This run uses the IHP SG13G2 PDK with a modified .lib file. The gates' delay, capacitance and power values were changed, so the results differ from those of the original IHP SG13G2. The other PDK files (.lef, .gds, wire RC) are unchanged.

`src/rtl/led_matrix_scan_ctrl.sv`:
```
// Column-scan sequencer for a ROWS x COLS LED dot matrix with a double-buffered frame.
// Optional LED_MATRIX_BRIGHTNESS_EN adds a per-frame brightness limit on the drive window.
module led_matrix_scan_ctrl #(
  parameter int unsigned ROWS      = 5,
  parameter int unsigned COLS      = 7,
  parameter int unsigned TICK_DIV  = 16,
  parameter int unsigned BLANK_CYC = 2
) (
  input  logic                     clk,
  input  logic                     rst_n,
  input  logic [ROWS*COLS-1:0]     frame_in,
  input  logic                     frame_valid,
  output logic                     frame_ready,
`ifdef LED_MATRIX_BRIGHTNESS_EN
  input  logic [2:0]               brightness,
`endif
  output logic [COLS-1:0]          col_n,
  output logic [ROWS-1:0]          row,
  output logic [$clog2(COLS)-1:0]  col_idx,
  output logic                     frame_start
);

  localparam int unsigned PW = $clog2(TICK_DIV);
  localparam int unsigned CW = $clog2(COLS);
  localparam int unsigned FW = ROWS * COLS;

  // p/col hold the slot position currently shown on the outputs
  logic [PW-1:0] p, next_p;
  logic [CW-1:0] col, next_col;
  logic          running;
  logic [FW-1:0] display, shadow, next_display;
  logic          pending;
  logic          last_p, last_col, boundary, swap, xfer, drive;
  logic [COLS-1:0] next_col_n;
  logic [ROWS-1:0] next_row;
  logic            next_frame_start;
`ifdef LED_MATRIX_BRIGHTNESS_EN
  logic [2:0] bright_reg, next_bright;
`endif

  // Next slot position, buffer swap and registered output values
  always_comb begin
    last_p   = (p == PW'(TICK_DIV - 1));
    last_col = (col == CW'(COLS - 1));
    boundary = running && last_p && last_col;
    swap     = boundary && pending;
    xfer     = frame_valid && frame_ready;
    next_p   = '0;
    next_col = '0;
    if (running) begin
      next_p   = last_p ? '0 : p + PW'(1);
      next_col = last_p ? (last_col ? '0 : col + CW'(1)) : col;
    end
    next_display = swap ? shadow : display;
    drive        = (next_p >= PW'(BLANK_CYC));
`ifdef LED_MATRIX_BRIGHTNESS_EN
    next_bright = boundary ? brightness : bright_reg;
    drive       = drive && (3'(next_p) <= next_bright);
`endif
    next_frame_start = (next_p == '0) && (next_col == '0);
    next_col_n = '1;
    next_row   = '0;
    for (int unsigned c = 0; c < COLS; c++) begin
      if (drive && (next_col == CW'(c))) begin
        next_col_n[c] = 1'b0;
        next_row      = next_display[c*ROWS +: ROWS];
      end
    end
  end

  // Counters, frame buffers, handshake and registered outputs
  always_ff @(posedge clk or negedge rst_n) begin
    if (!rst_n) begin
      p           <= '0;
      col         <= '0;
      running     <= 1'b0;
      display     <= '0;
      shadow      <= '0;
      pending     <= 1'b0;
      frame_ready <= 1'b1;
      col_n       <= '1;
      row         <= '0;
      col_idx     <= '0;
      frame_start <= 1'b0;
`ifdef LED_MATRIX_BRIGHTNESS_EN
      bright_reg  <= 3'd7;
`endif
    end else begin
      p           <= next_p;
      col         <= next_col;
      running     <= 1'b1;
      display     <= next_display;
      col_n       <= next_col_n;
      row         <= next_row;
      col_idx     <= next_col;
      frame_start <= next_frame_start;
`ifdef LED_MATRIX_BRIGHTNESS_EN
      bright_reg  <= next_bright;
`endif
      // ready implies not pending, so a transfer and a swap never coincide
      if (xfer) begin
        shadow      <= frame_in;
        pending     <= 1'b1;
        frame_ready <= 1'b0;
      end else if (swap) begin
        pending     <= 1'b0;
        frame_ready <= 1'b1;
      end
    end
  end

endmodule

```
`config.mk`:
```
export PLATFORM = ihp-sg13g2
export DESIGN_NAME = led_matrix_scan_ctrl
export DESIGN_NICKNAME = d
export VERILOG_FILES = /design/src/rtl/led_matrix_scan_ctrl.sv
export SDC_FILE = /design/constraint.sdc
export NUM_CORES = 1
export LEC_CHECK = 0
export BUFFER_PORTS_ARGS = -buffer_cell sg13g2_buf_2
export CORE_ASPECT_RATIO = 1.75
export CORE_MARGIN = 22
export CORE_UTILIZATION = 56
export CTS_CLUSTER_DIAMETER = 200
export CTS_CLUSTER_SIZE = 6
export DETAILED_ROUTE_END_ITERATION = 8
export LIB_FILES = /design/modified/sg13g2_stdcell_typ_1p20V_25C.lib
export PLACE_DENSITY_LB_ADDON = 0.12
export SLEW_MARGIN = 30
export SYNTH_ARGS = -nofsm -noshare
export SYNTH_HDL_FRONTEND = slang
export SYNTH_SLANG_ARGS = --single-unit
```
`constraint.sdc`:
```
create_clock -name clk -period 2.1 [get_ports clk]
set_input_delay 0.42 -clock clk [delete_from_list [all_inputs] [get_ports clk]]
set_output_delay 0.42 -clock clk [all_outputs]
set_load 0.01 [all_outputs]
```
`ihp-sg13g2_excerpts/config.mk`:
```
# Some lines of ihp-sg13g2/config.mk
# A value set with ?= is a default, which the design's own settings replace.
export DONT_USE_CELLS += \
sg13g2_lgcp_1 \
sg13g2_sighold \
sg13g2_slgcp_1 \
sg13g2_dfrbp_2
export CORE_MARGIN ?= 17.5
export PLACE_DENSITY ?= 0.65
export MIN_ROUTING_LAYER    ?= Metal2
export MAX_ROUTING_LAYER    ?= Metal5
```
`ihp-sg13g2_excerpts/tech.lef`:
```
# Some lines of ihp-sg13g2/lef/sg13g2_tech.lef
LAYER Metal2
  TYPE ROUTING ;
  DIRECTION VERTICAL ;
  PITCH 0.48 ;
  WIDTH 0.20 ;
END Metal2
LAYER Metal3
  TYPE ROUTING ;
  DIRECTION HORIZONTAL ;
  PITCH 0.42 ;
  WIDTH 0.20 ;
END Metal3
LAYER Metal4
  TYPE ROUTING ;
  DIRECTION VERTICAL ;
  PITCH 0.48 ;
  WIDTH 0.20 ;
END Metal4
LAYER Metal5
  TYPE ROUTING ;
  DIRECTION HORIZONTAL ;
  PITCH 0.42 ;
  WIDTH 0.20 ;
END Metal5
# Some lines of ihp-sg13g2/lef/sg13g2_stdcell.lef
SITE CoreSite
  CLASS CORE ;
  SIZE 0.48 BY 3.78 ;
END CoreSite
```
`ihp-sg13g2_excerpts/setRC.tcl`:
```
# Some lines of ihp-sg13g2/setRC.tcl
# Resistance in kohm and capacitance in pF, per um of wire. Final timing uses extracted values instead.
set_layer_rc -layer Metal2 -resistance 2.53519E-03 -capacitance 1.69121E-04
set_layer_rc -layer Metal3 -resistance 1.54329E-03 -capacitance 1.82832E-04
set_layer_rc -layer Metal4 -resistance 6.31424E-04 -capacitance 1.66454E-04
set_layer_rc -layer Metal5 -resistance 6.84051E-04 -capacitance 8.57431E-05
set_wire_rc -signal -resistance 2.07259E-03 -capacitance 1.73072E-04
set_wire_rc -clock -resistance 2.48603E-03 -capacitance 1.44812E-04
```
`ihp-sg13g2_excerpts/modified/cells.lib`:
```
/* modified .lib: these are not the original PDK's values */
/* An excerpt, not the whole library; the values are the modified ones that the flow read. It holds,
   for a selection of cell families, the type with the most instances after synthesis (run 1). It
   also covers part of the worst setup path after layout (run 1). Some of that path's arcs have
   their delay table, with only the index points near the path's slews and loads. Where several
   tables fit an arc's edges, the slowest sets its delay; tables that set no delay on this path are
   left out. The other tables are samples, cut to their first index points. Everything else is left
   out. */
/* /design/modified/sg13g2_stdcell_typ_1p20V_25C.lib (modified) */
library (sg13g2_stdcell_typ_1p20V_25C) {
  delay_model : table_lookup;
  capacitive_load_unit (1,pf);
  leakage_power_unit : "1pW";
  time_unit : "1ns";
  voltage_unit : "1V";
  input_threshold_pct_fall : 50;
  input_threshold_pct_rise : 50;
  nom_voltage : 1.2;
  output_threshold_pct_fall : 50;
  output_threshold_pct_rise : 50;
  slew_lower_threshold_pct_fall : 20;
  slew_lower_threshold_pct_rise : 20;
  slew_upper_threshold_pct_fall : 80;
  slew_upper_threshold_pct_rise : 80;
  power_lut_template (POWER_7x7ds1) {
    variable_1 : input_transition_time;
    variable_2 : total_output_net_capacitance;
  }
  lu_table_template (TIMING_DELAY_7x7ds1) {
    variable_1 : input_net_transition;
    variable_2 : total_output_net_capacitance;
  }
  power_lut_template (passive_POWER_7x1ds1) {
    variable_1 : input_transition_time;
  }
  cell (sg13g2_a22oi_1) {
    area : 10.8486;
    cell_leakage_power : 98.5941;
    pin (Y) {
      direction : "output";
      function : "!((A1*A2)+(B1*B2))";
      timing () {
        related_pin : "B1";
        timing_sense : negative_unate;
        timing_type : combinational;
        when : "(A1 * !A2)";
        cell_rise (TIMING_DELAY_7x7ds1) {
          index_1 ("0.0186, 0.0966");
          index_2 ("0.001, 0.0234");
          values ( \
            "0.0838079, 0.278249", \
            "0.128763, 0.331084" \
          );
        }
      }
      internal_power () {
        related_pin : "B2";
        rise_power (POWER_7x7ds1) {
          index_1 ("0.0186, 0.0966, 0.174");
          index_2 ("0.001, 0.0234, 0.039");
          values ( \
            "0.00247893, 0.00271301, 0.00270171", \
            "0.00222526, 0.0024964, 0.00255428", \
            "0.00227546, 0.00247781, 0.00246963" \
          );
        }
      }
    }
    pin (A1) {
      direction : "input";
      capacitance : 0.0030105;
      rise_capacitance : 0.00298815;
      fall_capacitance : 0.00303285;
    }
    pin (A2) {
      direction : "input";
      capacitance : 0.00300282;
      rise_capacitance : 0.00305265;
      fall_capacitance : 0.002953;
    }
    pin (B1) {
      direction : "input";
      capacitance : 0.00294673;
      rise_capacitance : 0.0030798;
      fall_capacitance : 0.00281368;
    }
    pin (B2) {
      direction : "input";
      capacitance : 0.00292493;
      rise_capacitance : 0.00298643;
      fall_capacitance : 0.00286344;
    }
  }
  cell (sg13g2_and2_1) {
    area : 9.072;
    cell_leakage_power : 71.5572;
    pin (X) {
      direction : "output";
      function : "(A*B)";
      timing () {
        related_pin : "A";
        timing_sense : positive_unate;
        timing_type : combinational;
        cell_rise (TIMING_DELAY_7x7ds1) {
          index_1 ("0.0186, 0.0966");
          index_2 ("0.001, 0.0234");
          values ( \
            "0.0576788, 0.117521", \
            "0.0856839, 0.146373" \
          );
        }
      }
    }
    pin (A) {
      direction : "input";
      capacitance : 0.00249171;
      rise_capacitance : 0.00249348;
      fall_capacitance : 0.00248993;
    }
    pin (B) {
      direction : "input";
      capacitance : 0.0024854;
      rise_capacitance : 0.00253771;
      fall_capacitance : 0.00243309;
    }
  }
  cell (sg13g2_buf_1) {
    area : 7.2576;
    cell_leakage_power : 81.6346;
    pin (X) {
      direction : "output";
      function : "A";
      timing () {
        related_pin : "A";
        timing_sense : positive_unate;
        timing_type : combinational;
        cell_rise (TIMING_DELAY_7x7ds1) {
          index_1 ("0.174, 0.3294");
          index_2 ("0.0234, 0.039");
          values ( \
            "0.196396, 0.246494", \
            "0.23311, 0.283114" \
          );
        }
      }
    }
    pin (A) {
      direction : "input";
      capacitance : 0.0024671;
      rise_capacitance : 0.00249908;
      fall_capacitance : 0.00243511;
    }
  }
  cell (sg13g2_dfrbpq_1) {
    area : 48.9888;
    cell_leakage_power : 204.206;
    pin (Q) {
      direction : "output";
      function : "IQ";
      timing () {
        related_pin : "CLK";
        timing_sense : non_unate;
        timing_type : rising_edge;
        cell_rise (TIMING_DELAY_7x7ds1) {
          index_1 ("0.0186, 0.0966");
          index_2 ("0.0234, 0.039");
          values ( \
            "0.237065, 0.283413", \
            "0.277881, 0.324353" \
          );
        }
      }
    }
    pin (CLK) {
      direction : "input";
      capacitance : 0.00243732;
      rise_capacitance : 0.00261303;
      fall_capacitance : 0.00223232;
      internal_power () {
        rise_power (passive_POWER_7x1ds1) {
          index_1 ("0.0186, 0.0966");
          values ( \
            "0.00905838, 0.00874161" \
          );
        }
      }
    }
    pin (D) {
      direction : "input";
      capacitance : 0.00124927;
      rise_capacitance : 0.00124039;
      fall_capacitance : 0.00125815;
    }
    pin (RESET_B) {
      direction : "input";
      capacitance : 0.00447626;
      rise_capacitance : 0.004485;
      fall_capacitance : 0.00446897;
    }
    ff (IQ,IQN) {
      clear : "RESET_B'";
      clocked_on : "CLK";
      next_state : "D";
    }
  }
  cell (sg13g2_inv_1) {
    area : 5.4432;
    cell_leakage_power : 47.8824;
    pin (Y) {
      direction : "output";
      function : "!(A)";
      timing () {
        related_pin : "A";
        timing_sense : negative_unate;
        timing_type : combinational;
        cell_rise (TIMING_DELAY_7x7ds1) {
          index_1 ("0.0186, 0.0966, 0.174");
          index_2 ("0.001, 0.0234, 0.039");
          values ( \
            "0.0199478, 0.08235, 0.124293", \
            "0.0386384, 0.123558, 0.167172", \
            "0.0479755, 0.156199, 0.2049" \
          );
        }
      }
    }
    pin (A) {
      direction : "input";
      capacitance : 0.00243733;
      rise_capacitance : 0.00248132;
      fall_capacitance : 0.00239335;
    }
  }
  cell (sg13g2_mux2_1) {
    area : 18.144;
    cell_leakage_power : 165.047;
    pin (X) {
      direction : "output";
      function : "(!S*A0)+(S*A1)";
      timing () {
        related_pin : "S";
        timing_sense : negative_unate;
        timing_type : combinational;
        when : "(A0 * !A1)";
        cell_fall (TIMING_DELAY_7x7ds1) {
          index_1 ("0.0966, 0.174");
          index_2 ("0.001, 0.0234, 0.039");
          values ( \
            "0.139314, 0.192778, 0.222139", \
            "0.156545, 0.209914, 0.239396" \
          );
        }
      }
      internal_power () {
        related_pin : "S";
        rise_power (POWER_7x7ds1) {
          index_1 ("0.0186, 0.0966");
          index_2 ("0.001, 0.0234");
          values ( \
            "0.00662604, 0.00690388", \
            "0.00655936, 0.00682311" \
          );
        }
      }
    }
    pin (A0) {
      direction : "input";
      capacitance : 0.00222444;
      rise_capacitance : 0.00225841;
      fall_capacitance : 0.00219046;
    }
    pin (A1) {
      direction : "input";
      capacitance : 0.00230769;
      rise_capacitance : 0.00234152;
      fall_capacitance : 0.00227386;
    }
    pin (S) {
      direction : "input";
      capacitance : 0.00404025;
      rise_capacitance : 0.00407727;
      fall_capacitance : 0.00400322;
    }
  }
  cell (sg13g2_nand2_1) {
    area : 7.2576;
    cell_leakage_power : 50.3723;
    pin (Y) {
      direction : "output";
      function : "!(A*B)";
    }
    pin (A) {
      direction : "input";
      capacitance : 0.0023376;
      rise_capacitance : 0.00237139;
      fall_capacitance : 0.00230382;
    }
    pin (B) {
      direction : "input";
      capacitance : 0.00241228;
      rise_capacitance : 0.00250778;
      fall_capacitance : 0.00231676;
    }
  }
  cell (sg13g2_nand4_1) {
    area : 10.8864;
    pin (Y) {
      direction : "output";
      function : "!(A*B*C*D)";
      timing () {
        related_pin : "B";
        timing_sense : negative_unate;
        timing_type : combinational;
        cell_fall (TIMING_DELAY_7x7ds1) {
          index_1 ("0.0966, 0.174");
          index_2 ("0.001, 0.0234");
          values ( \
            "0.133033, 0.385278", \
            "0.158284, 0.426885" \
          );
        }
      }
    }
    pin (A) {
      direction : "input";
      capacitance : 0.00232553;
      rise_capacitance : 0.002351;
      fall_capacitance : 0.00230006;
    }
    pin (B) {
      direction : "input";
      capacitance : 0.00243838;
      rise_capacitance : 0.00251665;
      fall_capacitance : 0.00236009;
    }
    pin (C) {
      direction : "input";
      capacitance : 0.00245355;
      rise_capacitance : 0.00254212;
      fall_capacitance : 0.00236497;
    }
    pin (D) {
      direction : "input";
      capacitance : 0.00242947;
      rise_capacitance : 0.00252823;
      fall_capacitance : 0.00233071;
    }
  }
  cell (sg13g2_nor2b_1) {
    area : 9.072;
    cell_leakage_power : 76.8522;
    pin (Y) {
      direction : "output";
      function : "!(A+!B_N)";
    }
    pin (A) {
      direction : "input";
      capacitance : 0.0026896;
      rise_capacitance : 0.00275759;
      fall_capacitance : 0.00262161;
    }
    pin (B_N) {
      direction : "input";
      capacitance : 0.00208466;
      rise_capacitance : 0.00211244;
      fall_capacitance : 0.00205688;
    }
  }
  cell (sg13g2_nor3_2) {
    area : 16.3296;
    pin (Y) {
      direction : "output";
      function : "!(A+B+C)";
      timing () {
        related_pin : "B";
        timing_sense : negative_unate;
        timing_type : combinational;
        cell_rise (TIMING_DELAY_7x7ds1) {
          index_1 ("0.174, 0.3294");
          index_2 ("0.001, 0.0468");
          values ( \
            "0.125604, 0.392857", \
            "0.147399, 0.453358" \
          );
        }
      }
    }
    pin (A) {
      direction : "input";
      capacitance : 0.00529891;
      rise_capacitance : 0.0052384;
      fall_capacitance : 0.00535943;
    }
    pin (B) {
      direction : "input";
      capacitance : 0.00529166;
      rise_capacitance : 0.00529014;
      fall_capacitance : 0.00529316;
    }
    pin (C) {
      direction : "input";
      capacitance : 0.0051261;
      rise_capacitance : 0.0052837;
      fall_capacitance : 0.0049685;
    }
  }
  cell (sg13g2_o21ai_1) {
    area : 9.072;
    cell_leakage_power : 68.3856;
    pin (Y) {
      direction : "output";
      function : "!((A1+A2)*B1)";
      timing () {
        related_pin : "A1";
        timing_sense : negative_unate;
        timing_type : combinational;
        cell_rise (TIMING_DELAY_7x7ds1) {
          index_1 ("0.0186, 0.0966, 0.174");
          index_2 ("0.001, 0.0234");
          values ( \
            "0.0975886, 0.326495", \
            "0.139209, 0.373807", \
            "0.166271, 0.414297" \
          );
        }
      }
    }
    pin (A1) {
      direction : "input";
      capacitance : 0.0030344;
      rise_capacitance : 0.00311776;
      fall_capacitance : 0.00295103;
    }
    pin (A2) {
      direction : "input";
      capacitance : 0.00300654;
      rise_capacitance : 0.00317479;
      fall_capacitance : 0.00283829;
    }
    pin (B1) {
      direction : "input";
      capacitance : 0.00288867;
      rise_capacitance : 0.00296966;
      fall_capacitance : 0.00280768;
    }
  }
  cell (sg13g2_or2_1) {
    area : 9.072;
    cell_leakage_power : 44.809;
    pin (X) {
      direction : "output";
      function : "(A+B)";
      timing () {
        related_pin : "A";
        timing_sense : positive_unate;
        timing_type : combinational;
        cell_rise (TIMING_DELAY_7x7ds1) {
          index_1 ("0.0186, 0.0966");
          index_2 ("0.001, 0.0234, 0.039");
          values ( \
            "0.047348, 0.102766, 0.13925", \
            "0.0785655, 0.134424, 0.170952" \
          );
        }
      }
    }
    pin (A) {
      direction : "input";
      capacitance : 0.00237;
      rise_capacitance : 0.00236093;
      fall_capacitance : 0.00237906;
    }
    pin (B) {
      direction : "input";
      capacitance : 0.00220524;
      rise_capacitance : 0.002255;
      fall_capacitance : 0.00215546;
    }
  }
  cell (sg13g2_tiehi) {
    area : 7.2576;
    cell_leakage_power : 43.5496;
    pin (L_HI) {
      direction : "output";
      function : "1";
    }
  }
  cell (sg13g2_xnor2_1) {
    area : 14.5152;
    cell_leakage_power : 93.4882;
    pin (Y) {
      direction : "output";
      function : "!(A^B)";
      timing () {
        related_pin : "A";
        timing_sense : non_unate;
        timing_type : combinational;
        cell_rise (TIMING_DELAY_7x7ds1) {
          index_1 ("0.0186, 0.0966");
          index_2 ("0.001, 0.0234, 0.039");
          values ( \
            "0.0456927, 0.156589, 0.232131", \
            "0.0688278, 0.18361, 0.259458" \
          );
        }
      }
    }
    pin (A) {
      direction : "input";
      capacitance : 0.0047223;
      rise_capacitance : 0.00475018;
      fall_capacitance : 0.00469442;
    }
    pin (B) {
      direction : "input";
      capacitance : 0.00427418;
      rise_capacitance : 0.00429207;
      fall_capacitance : 0.00425629;
    }
  }
}
```
Results with the modified .lib:
======== Cells and area after synthesis (run 1), for the excerpt's cell types ========
instances and area
  cell type         count  total area (um2)
  dfrbpq_1          93     4556.0
  mux2_1            74     1342.7
  nand2_1           14     101.6
  a22oi_1           11     119.3
  inv_1             10     54.4
  and2_1            9      81.6
  o21ai_1           8      72.6
  buf_1             8      58.1
  nor2b_1           7      63.5
  nand4_1           4      43.5
  nor3_2            2      32.7
  xnor2_1           2      29.0
  or2_1             2      18.1
  tiehi             1      7.3
  other types (13)  25     370.1
  all cells         270    6950.6

======== Cell delays on the worst setup path of the routed design (run 1) ========
Loads are pin plus wire capacitance. Wire resistance can move a delay away from a plain table lookup.
launch
  kind .................................... reg-to-reg
  launch clock arrival .................... 0.3543 ns
arc by arc
  cell type  arc       transitions   input wire delay (ns)  input slew (ns)  fanout  load (pF)  arc delay (ns)  output arrival (ns)
  dfrbpq_1   CLK -> Q  rise -> rise  0.0000                 0.0332           7       0.0312     0.2675          0.6218
  nand4_1    B -> Y    rise -> fall  0.0004                 0.1411           2       0.0116     0.2710          0.8932
  nor3_2     B -> Y    fall -> rise  0.0002                 0.2272           6       0.0299     0.3101          1.2034
  buf_1      A -> X    rise -> rise  0.0004                 0.2789           6       0.0304     0.2434          1.4472
  mux2_1     S -> X    rise -> fall  0.0002                 0.1503           2       0.0073     0.1663          1.6138
  a22oi_1    B1 -> Y   fall -> rise  0.0001                 0.0372           1       0.0069     0.1461          1.7600
  nand4_1    A -> Y    rise -> fall  0.0001                 0.1418           1       0.0050     0.1764          1.9364
end of the path
  arrival time ............................ 1.9365 ns
  required time ........................... 2.2867 ns
  path slack .............................. 0.3502 ns

Results with the modified .lib:
==> impl_results.md, run 1 <==
- Pins Over Slew Limit: 0
- Remaining DRCs: 0
- Most frequent cell after synthesis: dfrbpq_1
- Xor and xnor area share after synthesis: 0.00627
- Ys flop type: dfrbpq_1
- Clock sinks: 93
- Setup WS post-layout: around 0.35 ns
- Final std cells w/o fill: around 360
- R2R depth: 6
- Final setup fails: 0
- Antenna diodes: 0
- Crit path to: row[1]
- Hold bufs inserted after CTS: 0
- Synth top area cells: dfrbpq_1, mux2_1, a22oi_1
- Drt total wl: ~11 mm
- Worst Max-Slew Pin Slew: 0.447 ns
- Hold WC Path Type: in -> reg
- Critical path type: reg -> reg
- Cells after Synth: 270
- Die extent in x: 128 um
- YS warnings: 1
- Clock Path Buffers: 2
- Starting Density: 0.576
- Drt via density: between 6 and 7
- Outcome: finished with violations
- Wire length per cell: 29.0 um
- Setup bufs post-CTS: 0
- Pwr Density: between 400 and 500 nW/um2
- CTS tree: done
- Largest family of logic cells by synthesized area: multiplexers
- Critical path endpoint category: flip-flop
- Worst EP required: between 2 and 2.5 ns
- Fin crit share: 0.833
- DR iter-0 viols: between 60 and 70
- CTS Root Cell: buf_8
- Seq pwr share: 0.590
- R2R Path Start: p[0]
- N_taps: 0
- Power consumption: 3.40 mW
- Largest net degree at the start of global routing: 17
- Rel. slew slack: 0.822
- Max-cap viol count: 0
- Area after DPL: approximately 7500 um2
- Clock skew: about 0.0055 ns
- Int Power: 2.85 mW
- Vias in the first global route: about 2500
- Die height: ~190 um
- Routed wl Metal3: ~4.4 mm
- Post-DP HPWL: approximately 8.3 mm
- Min Tclk post-route: around 1.7 ns
- Setup TNS: 0 ns
- Post-synth top area share: 0.655
- Switch share: 0.161
- Mean Syn Cell Area: between 20 and 30 um2
- Yosys cell types: 27
- Fin area: 8310 um2
- Die Area: around 25000 um2
- Number of port buffers: 54
- Vias: 2199
- RR Endpoint: row[1]
- Simple-gate share of the synthesized area: 0.0775
- Mapped Nets: 308
- Layout area overhead: 19.6%
- Complex-gate fraction of the synthesized area: 0.0310
- Post-synth top area cell: dfrbpq_1
- Global Route Usage Sum: 0.0637
- WL Metal4: approximately 170 um
- Routability Congestion: 0.509
- Max-fanout violation count: 1
- CORE AREA: 12100 um2
- DP Worst Slack: between 0.3 and 0.4 ns
- Site row count: 38
- Max VDD drop: 2.51 mV
- TritonCTS Buffers: 17
- P_sw: around 550 uW
- I/O pin count: 55
- RSZ-0062 raised after global routing: no
- CP startpoint: p[0]
- Yosys reg bits: a little over 90
- Final hold violation count: 0
- Leakage power: ~210 nW
- Antenna violations before repair: 0
- Net count, final: ~400
- Reg clk slew, reported paths: about 0.03 ns
- First-pass GRT wire length: roughly 17 mm
- Grt total ovfl: 0
- Antenna-violating nets left: 0
- R2r setup slk: between 0.3 and 0.4 ns
- Seq/Total Area, Yosys: 0.655
- Metal2 wire length: between 5 and 6 mm
- Failing checks: max-fanout violations
- Final core occ: 0.689
- Power share of the combinational group: 0.023
- Min Hold Slack: between 0.2 and 0.25 ns
- Clock power frac: 0.388
- Highest routed layer: Metal4
- Layout cell share with drive strength beyond 1: 0.231
- Clock latency on the worst-skew pair: between 0.3 and 0.4 ns
- Post-CTS sizing: 0
- Critical path fanouts, max: 7
- Mapped Area: just under 7000 um2
- Startpoint Class: flip-flop
- Top cell types by occurrence after synthesis: dfrbpq_1, mux2_1, nand2_1, a22oi_1, inv_1
- Pre-antenna DRT Iters: 4
- Placed cell count: around 340
- Mux cell area share after synthesis: 0.199
- Highest clock rate: approximately 570 MHz
- Worst Path Arrival: ~1.9 ns
- H-Tree Depth: 4
==> metal layers <==
layer	up-vias	track usage
Metal4	0	0.00250
Metal5	-	0
Metal3	21	0.0954
Metal1	1215	-
Metal2	963	0.165
==> worst max-delay path, stage by stage, from the launching register on <==
cell	delay (ns)
dfrbpq_1	0.27
nand4_1	0.27
nor3_2	0.31
buf_1	0.24
mux2_1	0.17
a22oi_1	0.15
nand4_1	0.18
==> final cells by class <==
type | instances | area, um2
Clock buffer | 20 | 771
Fill cell | 503 | 3760
Inverter | 10 | 54.4
Multi-Input combinational cell | 154 | 2180
Sequential cell | 93 | 4560
Tie cell | 1 | 7.26
Timing Repair Buffer | 86 | 740
==> worst min-delay path by stage <==
stage / start / to / slack [ns] / cells past startpoint
finish: frame_in[5] / shadow[5] / 0.24 / 2
global route: frame_in[12] / shadow[12] / 0.21 / 2
CTS: frame_in[17] / shadow[17] / 0.22 / 2
detailed placement: display[20] / display[20] / 0.30 / 1
global placement: display[2] / display[2] / 0.30 / 1
floorplan: display[20] / display[20] / 0.29 / 1
==> logic make-up after synthesis <==
kind of cell,Yosys count
other,1
and+or+nand+nor,54
xor gates and xnor gates,3
AOI/OAI and AO/OA,21
buffers and inverters,22
muxes,76
DFF,93
==> layout by cell type (no fill, tap or decap), types with 3 or more instances in the layout <==
| cell type | n |
|---|---|
| a22oi_1 | 11 |
| and2_1 | 9 |
| buf_1 | 31 |
| buf_16 | 16 |
| buf_2 | 56 |
| dfrbpq_1 | 93 |
| inv_1 | 10 |
| mux2_1 | 74 |
| nand2_1 | 14 |
| nand2b_1 | 3 |
| nand3_1 | 4 |
| nand4_1 | 4 |
| nor2b_1 | 7 |
| nor4_2 | 3 |
| o21ai_1 | 8 |
==> sequential cells by signal (all words and copies together) (netlist names) <==
name / cells
running: 1
display: 35
p: 4
shadow: 35
row: 5
col_n: 7
frame_start: 1
col: 3
pending: 1
frame_ready: 1
==> power by group through the flow <==
stage	clock [mW]	combinational [mW]	sequential, mW
final	1.32	0.0776	2.01
after CTS	1.35	0.0788	2.01
after global placement	0	0.0759	2.03
after floorplan	0	0.0287	2.02
after global routing	1.41	0.0864	2.01
after detailed placement	0	0.0781	2.03
Power figures use the tool's default switching activity.
==> inputs of run 2 (changes only) <==
Clock period 2.1 ns to 1.7 ns, I/O delays scaled along.
Results with the modified .lib:
==> impl_results.md, run 2 (synthesis gave the netlist of run 1 again) <==
- H-Tree Depth: 4 (unchanged)
- Worst Max-Slew Pin Slew: 0.331 ns (was 0.447 ns)
- I/O pin count: 55 (unchanged)
- Antenna-violating nets left: 0 (unchanged)
- N_taps: 0 (unchanged)
- CTS tree: done (unchanged)
- Setup WS post-layout: 0.0676 ns (was 0.350 ns)
- Worst Path Arrival: 1.85 ns (was 1.94 ns)
- Leakage power: 202 nW (was 208 nW)
- Failing checks: max-fanout violations (unchanged)
- Largest net degree at the start of global routing: 17 (unchanged)
- Critical path type: reg -> reg (unchanged)
- Power consumption: 4.21 mW (was 3.40 mW)
- Layout area overhead: 20.8% (was 19.6%)
- # fillers: 511 (was 503)
- Clock skew: 0.00827 ns (was 0.00548 ns)
- Max-cap viol count: 0 (unchanged)
- Starting Density: 0.576 (unchanged)
- Min Tclk post-route: 1.63 ns (was 1.75 ns)
- Number of port buffers: 54 (unchanged)
- Antenna violations before repair: 0 (unchanged)
- Max VDD drop: 8.42 mV (was 2.51 mV)
- Final setup fails: 0 (unchanged)
- Routability Congestion: 0.507 (was 0.509)
- Outcome: finished with violations (unchanged)
- Net count, final: 413 (was 401)
- Critical path endpoint category: flip-flop (unchanged)
- CTS Root Cell: buf_8 (unchanged)
- Pwr Density: 501 nW/um2 (was 409 nW/um2)
- Die height: 191 um (unchanged)
- Grt total ovfl: 0 (unchanged)
- Wire length per cell: 28.8 um (was 29.0 um)
- Drt via density: 6.00 (was 6.04)
- Worst EP required: 1.91 ns (was 2.29 ns)
- Critical path fanouts, max: 5 (was 7)
- Max-fanout violation count: 1 (unchanged)
- Pre-antenna DRT Iters: 4 (unchanged)
- Post-DP HPWL: 8.41 mm (was 8.30 mm)
- Layout cell share with drive strength beyond 1: 0.229 (was 0.231)
- Post-CTS sizing: 0 (unchanged)
- Multi-input logic area: 2180 um2 (unchanged)
- Vias in the first global route: 2450 (was 2483)
- Rel. slew slack: 0.868 (was 0.822)
- Hold WC Path Type: in -> reg (unchanged)
- Register area: 4560 um2 (unchanged)
- Startpoint Class: flip-flop (unchanged)
- Remaining DRCs: 0 (unchanged)
- Antenna diodes: 0 (unchanged)
- Pins Over Slew Limit: 0 (unchanged)
- First-pass GRT wire length: 17.0 mm (was 16.7 mm)
- Drt total wl: 10.8 mm (was 10.6 mm)
- CORE AREA: 12100 um2 (unchanged)
- Reg clk slew, reported paths: 0.03 ns (about the same)
- Largest regs: display: 35 flops, shadow: 35 flops, col_n: 7 flops (unchanged)
- Die Area: 24500 um2 (unchanged)
- Hold bufs inserted after CTS: 0 (unchanged)
- Vias: 2255 (was 2199)
- Commonest non-fill, non-tap cell in the layout: dfrbpq_1 (unchanged)
- Clock sinks: 93 (unchanged)
- Final hold violation count: 0 (unchanged)
- Highest clock rate: 613 MHz (was 572 MHz)
- Clock Path Buffers: 2 (unchanged)
- DP Worst Slack: -0.0249 ns (was 0.367 ns)
- Site row count: 38 (unchanged)
- TritonCTS Buffers: 17 (unchanged)
- Commonest non-fill, non-tap cells in the layout: dfrbpq_1, mux2_1, buf_2 (unchanged)
- Fin crit share: 0.960 (was 0.833)
- Die extent in x: 128 um (unchanged)
- Global Route Usage Sum: 0.0661 (was 0.0637)
- Clock latency on the worst-skew pair: 0.36 ns (about the same)
- DR iter-0 viols: 96 (was 64)
[run 2: metrics by stage]
| stage | util | setup TNS (ns) | instance area [um2] | hold WS [ns] | instances |
|---|---|---|---|---|---|
| after floorplan | - | 0 | 6950 | 0.287 | 270 |
| after global placement | 0.631 | 0 | 7610 | 0.297 | 354 |
| after detailed placement | 0.631 | -0.0249 | 7610 | 0.294 | 354 |
| after CTS | 0.695 | 0 | 8390 | 0.142 | 375 |
| after global routing | 0.696 | -0.0344 | 8400 | 0.126 | 376 |
| final | 0.696 | 0 | 8400 | 0.160 | 376 |
[run 2: layout make-up]
cell class,count,area share
Timing Repair Buffer,98,0.0983
Multi-Input combinational cell,154,0.260
Inverter,10,0.00648
Sequential cell,93,0.543
Clock buffer,20,0.0919
Tie cell,1,0.000864
[run 2: power by group]
| part | total [mW] | switching, mW | internal [mW] |
|---|---|---|---|
| Clock | 1.64 | 0.615 | 1.02 |
| Combinational | 0.0966 | 0.0505 | 0.0461 |
| Sequential | 2.48 | 0.0190 | 2.46 |
| Total | 4.21 | 0.684 | 3.53 |
[run 2: final timing paths]
check / from / endpoint / slack (ns) / depth (start not counted)
worst max-delay path: p[2] / row[0] / 0.07 / 8
worst min-delay path: frame_in[5] / shadow[5] / 0.16 / 2
worst max register to register: p[2] / row[0] / 0.07 / 8
worst min register to register: display[24] / display[24] / 0.30 / 1
max in group asynchronous: rst_n / shadow[5] / 0.95 / 3
min in group asynchronous: rst_n / display[29] / 0.24 / 1
[run 2: layer usage]
metal | vias to the layer above | global-route usage | routed length (um)
Metal3 | 18 | 0.0956 | 4470
Metal2 | 995 | 0.178 | 6260
Metal5 | - | 0 | 0
Metal4 | 0 | 0 | 101
Metal1 | 1242 | - | -
[run 2: critical path: stages, from the launching register on]
cell      delay, ns
dfrbpq_1       0.25
nand4_1        0.26
buf_1          0.14
buf_1          0.12
or2_1          0.14
mux2_1         0.12
a221oi_1       0.19
buf_1          0.16
nand3_1        0.11
[run 2: timing repair]
item / in CTS / in global routing
setup endpoints to repair: 1 / 10
setup buffers: 1 / 1
pin swaps: 1 / 1
==> inputs of run 3 (changes only) <==
Settings changed: CORE_MARGIN 22 to default, PLACE_DENSITY from default to 0.89, PLACE_DENSITY_LB_ADDON 0.12 to default.
Clock period 1.7 ns to 1.55 ns, I/O delays scaled along.
Results with the modified .lib:
==> impl_results.md, run 3 (synthesis gave the netlist of run 1 again) <==
- Clock skew: 0.00715 ns (was 0.00827 ns)
- N_taps: 0 (unchanged)
- Worst-path cell chain: nand4_1 > buf_1 > nor3_2 > buf_2 > buf_8 > mux2_1 > a22oi_1 > nand4_1 (was nand4_1 > buf_1 > buf_1 > or2_1 > mux2_1 > a221oi_1 > buf_1 > nand3_1)
- Max-cap viol count: 0 (unchanged)
- Commonest non-fill, non-tap cell in the layout: dfrbpq_1 (unchanged)
- DR iter-0 viols: 134 (was 96)
- Setup WS post-layout: -0.133 ns (was 0.0676 ns)
- Critical path type: reg -> reg (unchanged)
- Worst Path Arrival: 1.87 ns (was 1.85 ns)
- Layout area overhead: 23.6% (was 20.8%)
- Post-DP HPWL: 8.53 mm (was 8.41 mm)
- Final hold violation count: 0 (unchanged)
- Reg clk slew, reported paths: 0.04 ns (was 0.03 ns)
- Max VDD drop: 7.08 mV (was 8.42 mV)
- Fin crit share: 1.09 (was 0.960)
- Die Area: 21700 um2 (was 24500 um2)
- TritonCTS Buffers: 17 (unchanged)
- Hold WC Path Type: in -> reg (unchanged)
- Pins Over Slew Limit: 0 (unchanged)
- Antenna violations before repair: 0 (unchanged)
- Crit-path max cell delay: 0.23 ns (was 0.26 ns)
- First-pass GRT wire length: 18.3 mm (was 17.0 mm)
- Pre-antenna DRT Iters: 4 (unchanged)
- Drt total wl: 12.3 mm (was 10.8 mm)
- Pwr Density: 541 nW/um2 (was 501 nW/um2)
- Worst EP required: 1.74 ns (was 1.91 ns)
- Vias: 2542 (was 2255)
- Drt via density: 6.52 (was 6.00)
- Largest net degree at the start of global routing: 17 (unchanged)
- CTS Root Cell: buf_8 (unchanged)
- Vias in the first global route: 2577 (was 2450)
- Clock latency on the worst-skew pair: 0.36 ns (about the same)
- Die extent in x: 119 um (was 128 um)
- Power consumption: 4.65 mW (was 4.21 mW)
- Setup TNS: -0.904 ns (was 0 ns)
- RSZ-0062 raised after global routing: yes
- Site row count: 38 (unchanged)
- Clock Path Buffers: 2 (unchanged)
- H-Tree Depth: 4 (unchanged)
- Area after DPL: 7610 um2 (about the same)
- Leakage power: 198 nW (was 202 nW)
- Largest regs: display: 35 flops, shadow: 35 flops, col_n: 7 flops (unchanged)
- Final setup fails: 19 (was 0)
- Fin area: 8590 um2 (was 8400 um2)
- Clock sinks: 93 (unchanged)
- Layout cell share with drive strength beyond 1: 0.251 (was 0.229)
- Hold bufs inserted after CTS: 0 (unchanged)
- Rel. slew slack: 0.856 (was 0.868)
- Highest clock rate: 594 MHz (was 613 MHz)
- Antenna-violating nets left: 0 (unchanged)
- Crit-path most repeated cell: nand4_1 (was buf_1)
- DP Worst Slack: -0.0479 ns (was -0.0249 ns)
- CORE AREA: 12000 um2 (was 12100 um2)
- CTS tree: done (unchanged)
- Wire length per cell: 31.5 um (was 28.8 um)
- Worst Max-Slew Pin Slew: 0.362 ns (was 0.331 ns)
- Critical path's top delay family: simple AND/OR/NAND/NOR gates (unchanged)
- Grt total ovfl: 0 (unchanged)
- Antenna diodes: 0 (unchanged)
- Global Route Usage Sum: 0.0788 (was 0.0661)
- I/O pin count: 55 (unchanged)
- Critical path fanouts, max: 6 (was 5)
- Critical path endpoint category: flip-flop (unchanged)
- Min Tclk post-route: 1.68 ns (was 1.63 ns)
- Routability Congestion: 0.479 (was 0.507)
- Outcome: finished with violations (unchanged)
- Starting Density: 0.579 (was 0.576)
- Startpoint Class: flip-flop (unchanged)
- Number of port buffers: 54 (unchanged)
- Commonest non-fill, non-tap cells in the layout: dfrbpq_1, mux2_1, buf_2 (unchanged)
- Slowest cell on crit path: dfrbpq_2 (was nand4_1)
- Remaining DRCs: 0 (unchanged)
- Failing checks: max-fanout violations, negative setup slack (was max-fanout violations)
- Net count, final: 427 (was 413)
- Max-fanout violation count: 1 (unchanged)
- Die height: 182 um (was 191 um)
- CP Buf/Inv Count: 3 (unchanged)
-- run 3: cell types whose count changed in the layout (fill, tap and decap cells not counted) --
cell / previous run / this run
nor2b_1: 7 / 6
dfrbpq_1: 93 / 89
nor2b_2: 0 / 1
buf_2: 59 / 61
buf_1: 41 / 48
buf_8: 1 / 6
dfrbpq_2: 0 / 4
-- run 3: stage by stage --
| stage | utilization | cells | hold slack, ns |
|---|---|---|---|
| 3_5_place_dp | 0.634 | 354 | 0.297 |
| 2_1_floorplan | - | 270 | 0.287 |
| 5_1_grt | 0.716 | 390 | 0.111 |
| 4_1_cts | 0.705 | 383 | 0.112 |
| 3_3_place_gp | 0.634 | 354 | 0.295 |
| 6_report | 0.716 | 390 | 0.134 |
-- run 3: final timing paths --
kind | from | end | slack (ns) | depth (start not counted)
worst min-delay path | frame_in[17] | shadow[17] | 0.13 | 2
worst max register to register | p[0] | row[1] | -0.13 | 8
min in group asynchronous | rst_n | shadow[33] | 0.19 | 1
max in group asynchronous | rst_n | shadow[11] | 0.85 | 3
worst min register to register | shadow[26] | display[26] | 0.30 | 1
worst max-delay path | p[0] | row[1] | -0.13 | 8
-- run 3: final cells by class --
cell class                 instances  area, um2
sequential                        93       4560
fill                             456       3400
multi-input combinational        154       2180
timing repair buffer             112       1010
clock buffer                      20        771
inverter                          10       54.4
tie                                1       7.26
-- run 3: worst reg2reg max path: stages (launching register included) --
cell      delay [ns]
dfrbpq_2        0.23
nand4_1         0.21
buf_1           0.14
nor3_2          0.18
buf_2           0.17
buf_8           0.10
mux2_1          0.13
a22oi_1         0.17
nand4_1         0.19
-- run 3: layer usage --
metal | vias to the layer above | GRT usage | wire length [um] | part of all wire
Metal3 | 121 | 0.105 | 4600 | 0.37
Metal2 | 1149 | 0.210 | 6600 | 0.54
Metal5 | - | 0 | 0 | 0
Metal4 | 0 | 0.0128 | 1090 | 0.089
Metal1 | 1272 | - | - | -
-- run 3: timing repair --
item | 4_1_cts | 5_1_grt
endpoints found under the setup margin | 17 | 25
setup buffers | 9 | 8
hold endpoints to repair | 0 | 0
pin swaps | 6 | 6
resized for setup | 6 | 14
-- run 3: report_power, final --
part / internal [mW] / total, mW / switching (mW)
clock network: 1.12 / 1.81 / 0.689
registers: 2.70 / 2.72 / 0.0229
logic: 0.0540 / 0.117 / 0.0630
total: 3.87 / 4.65 / 0.775
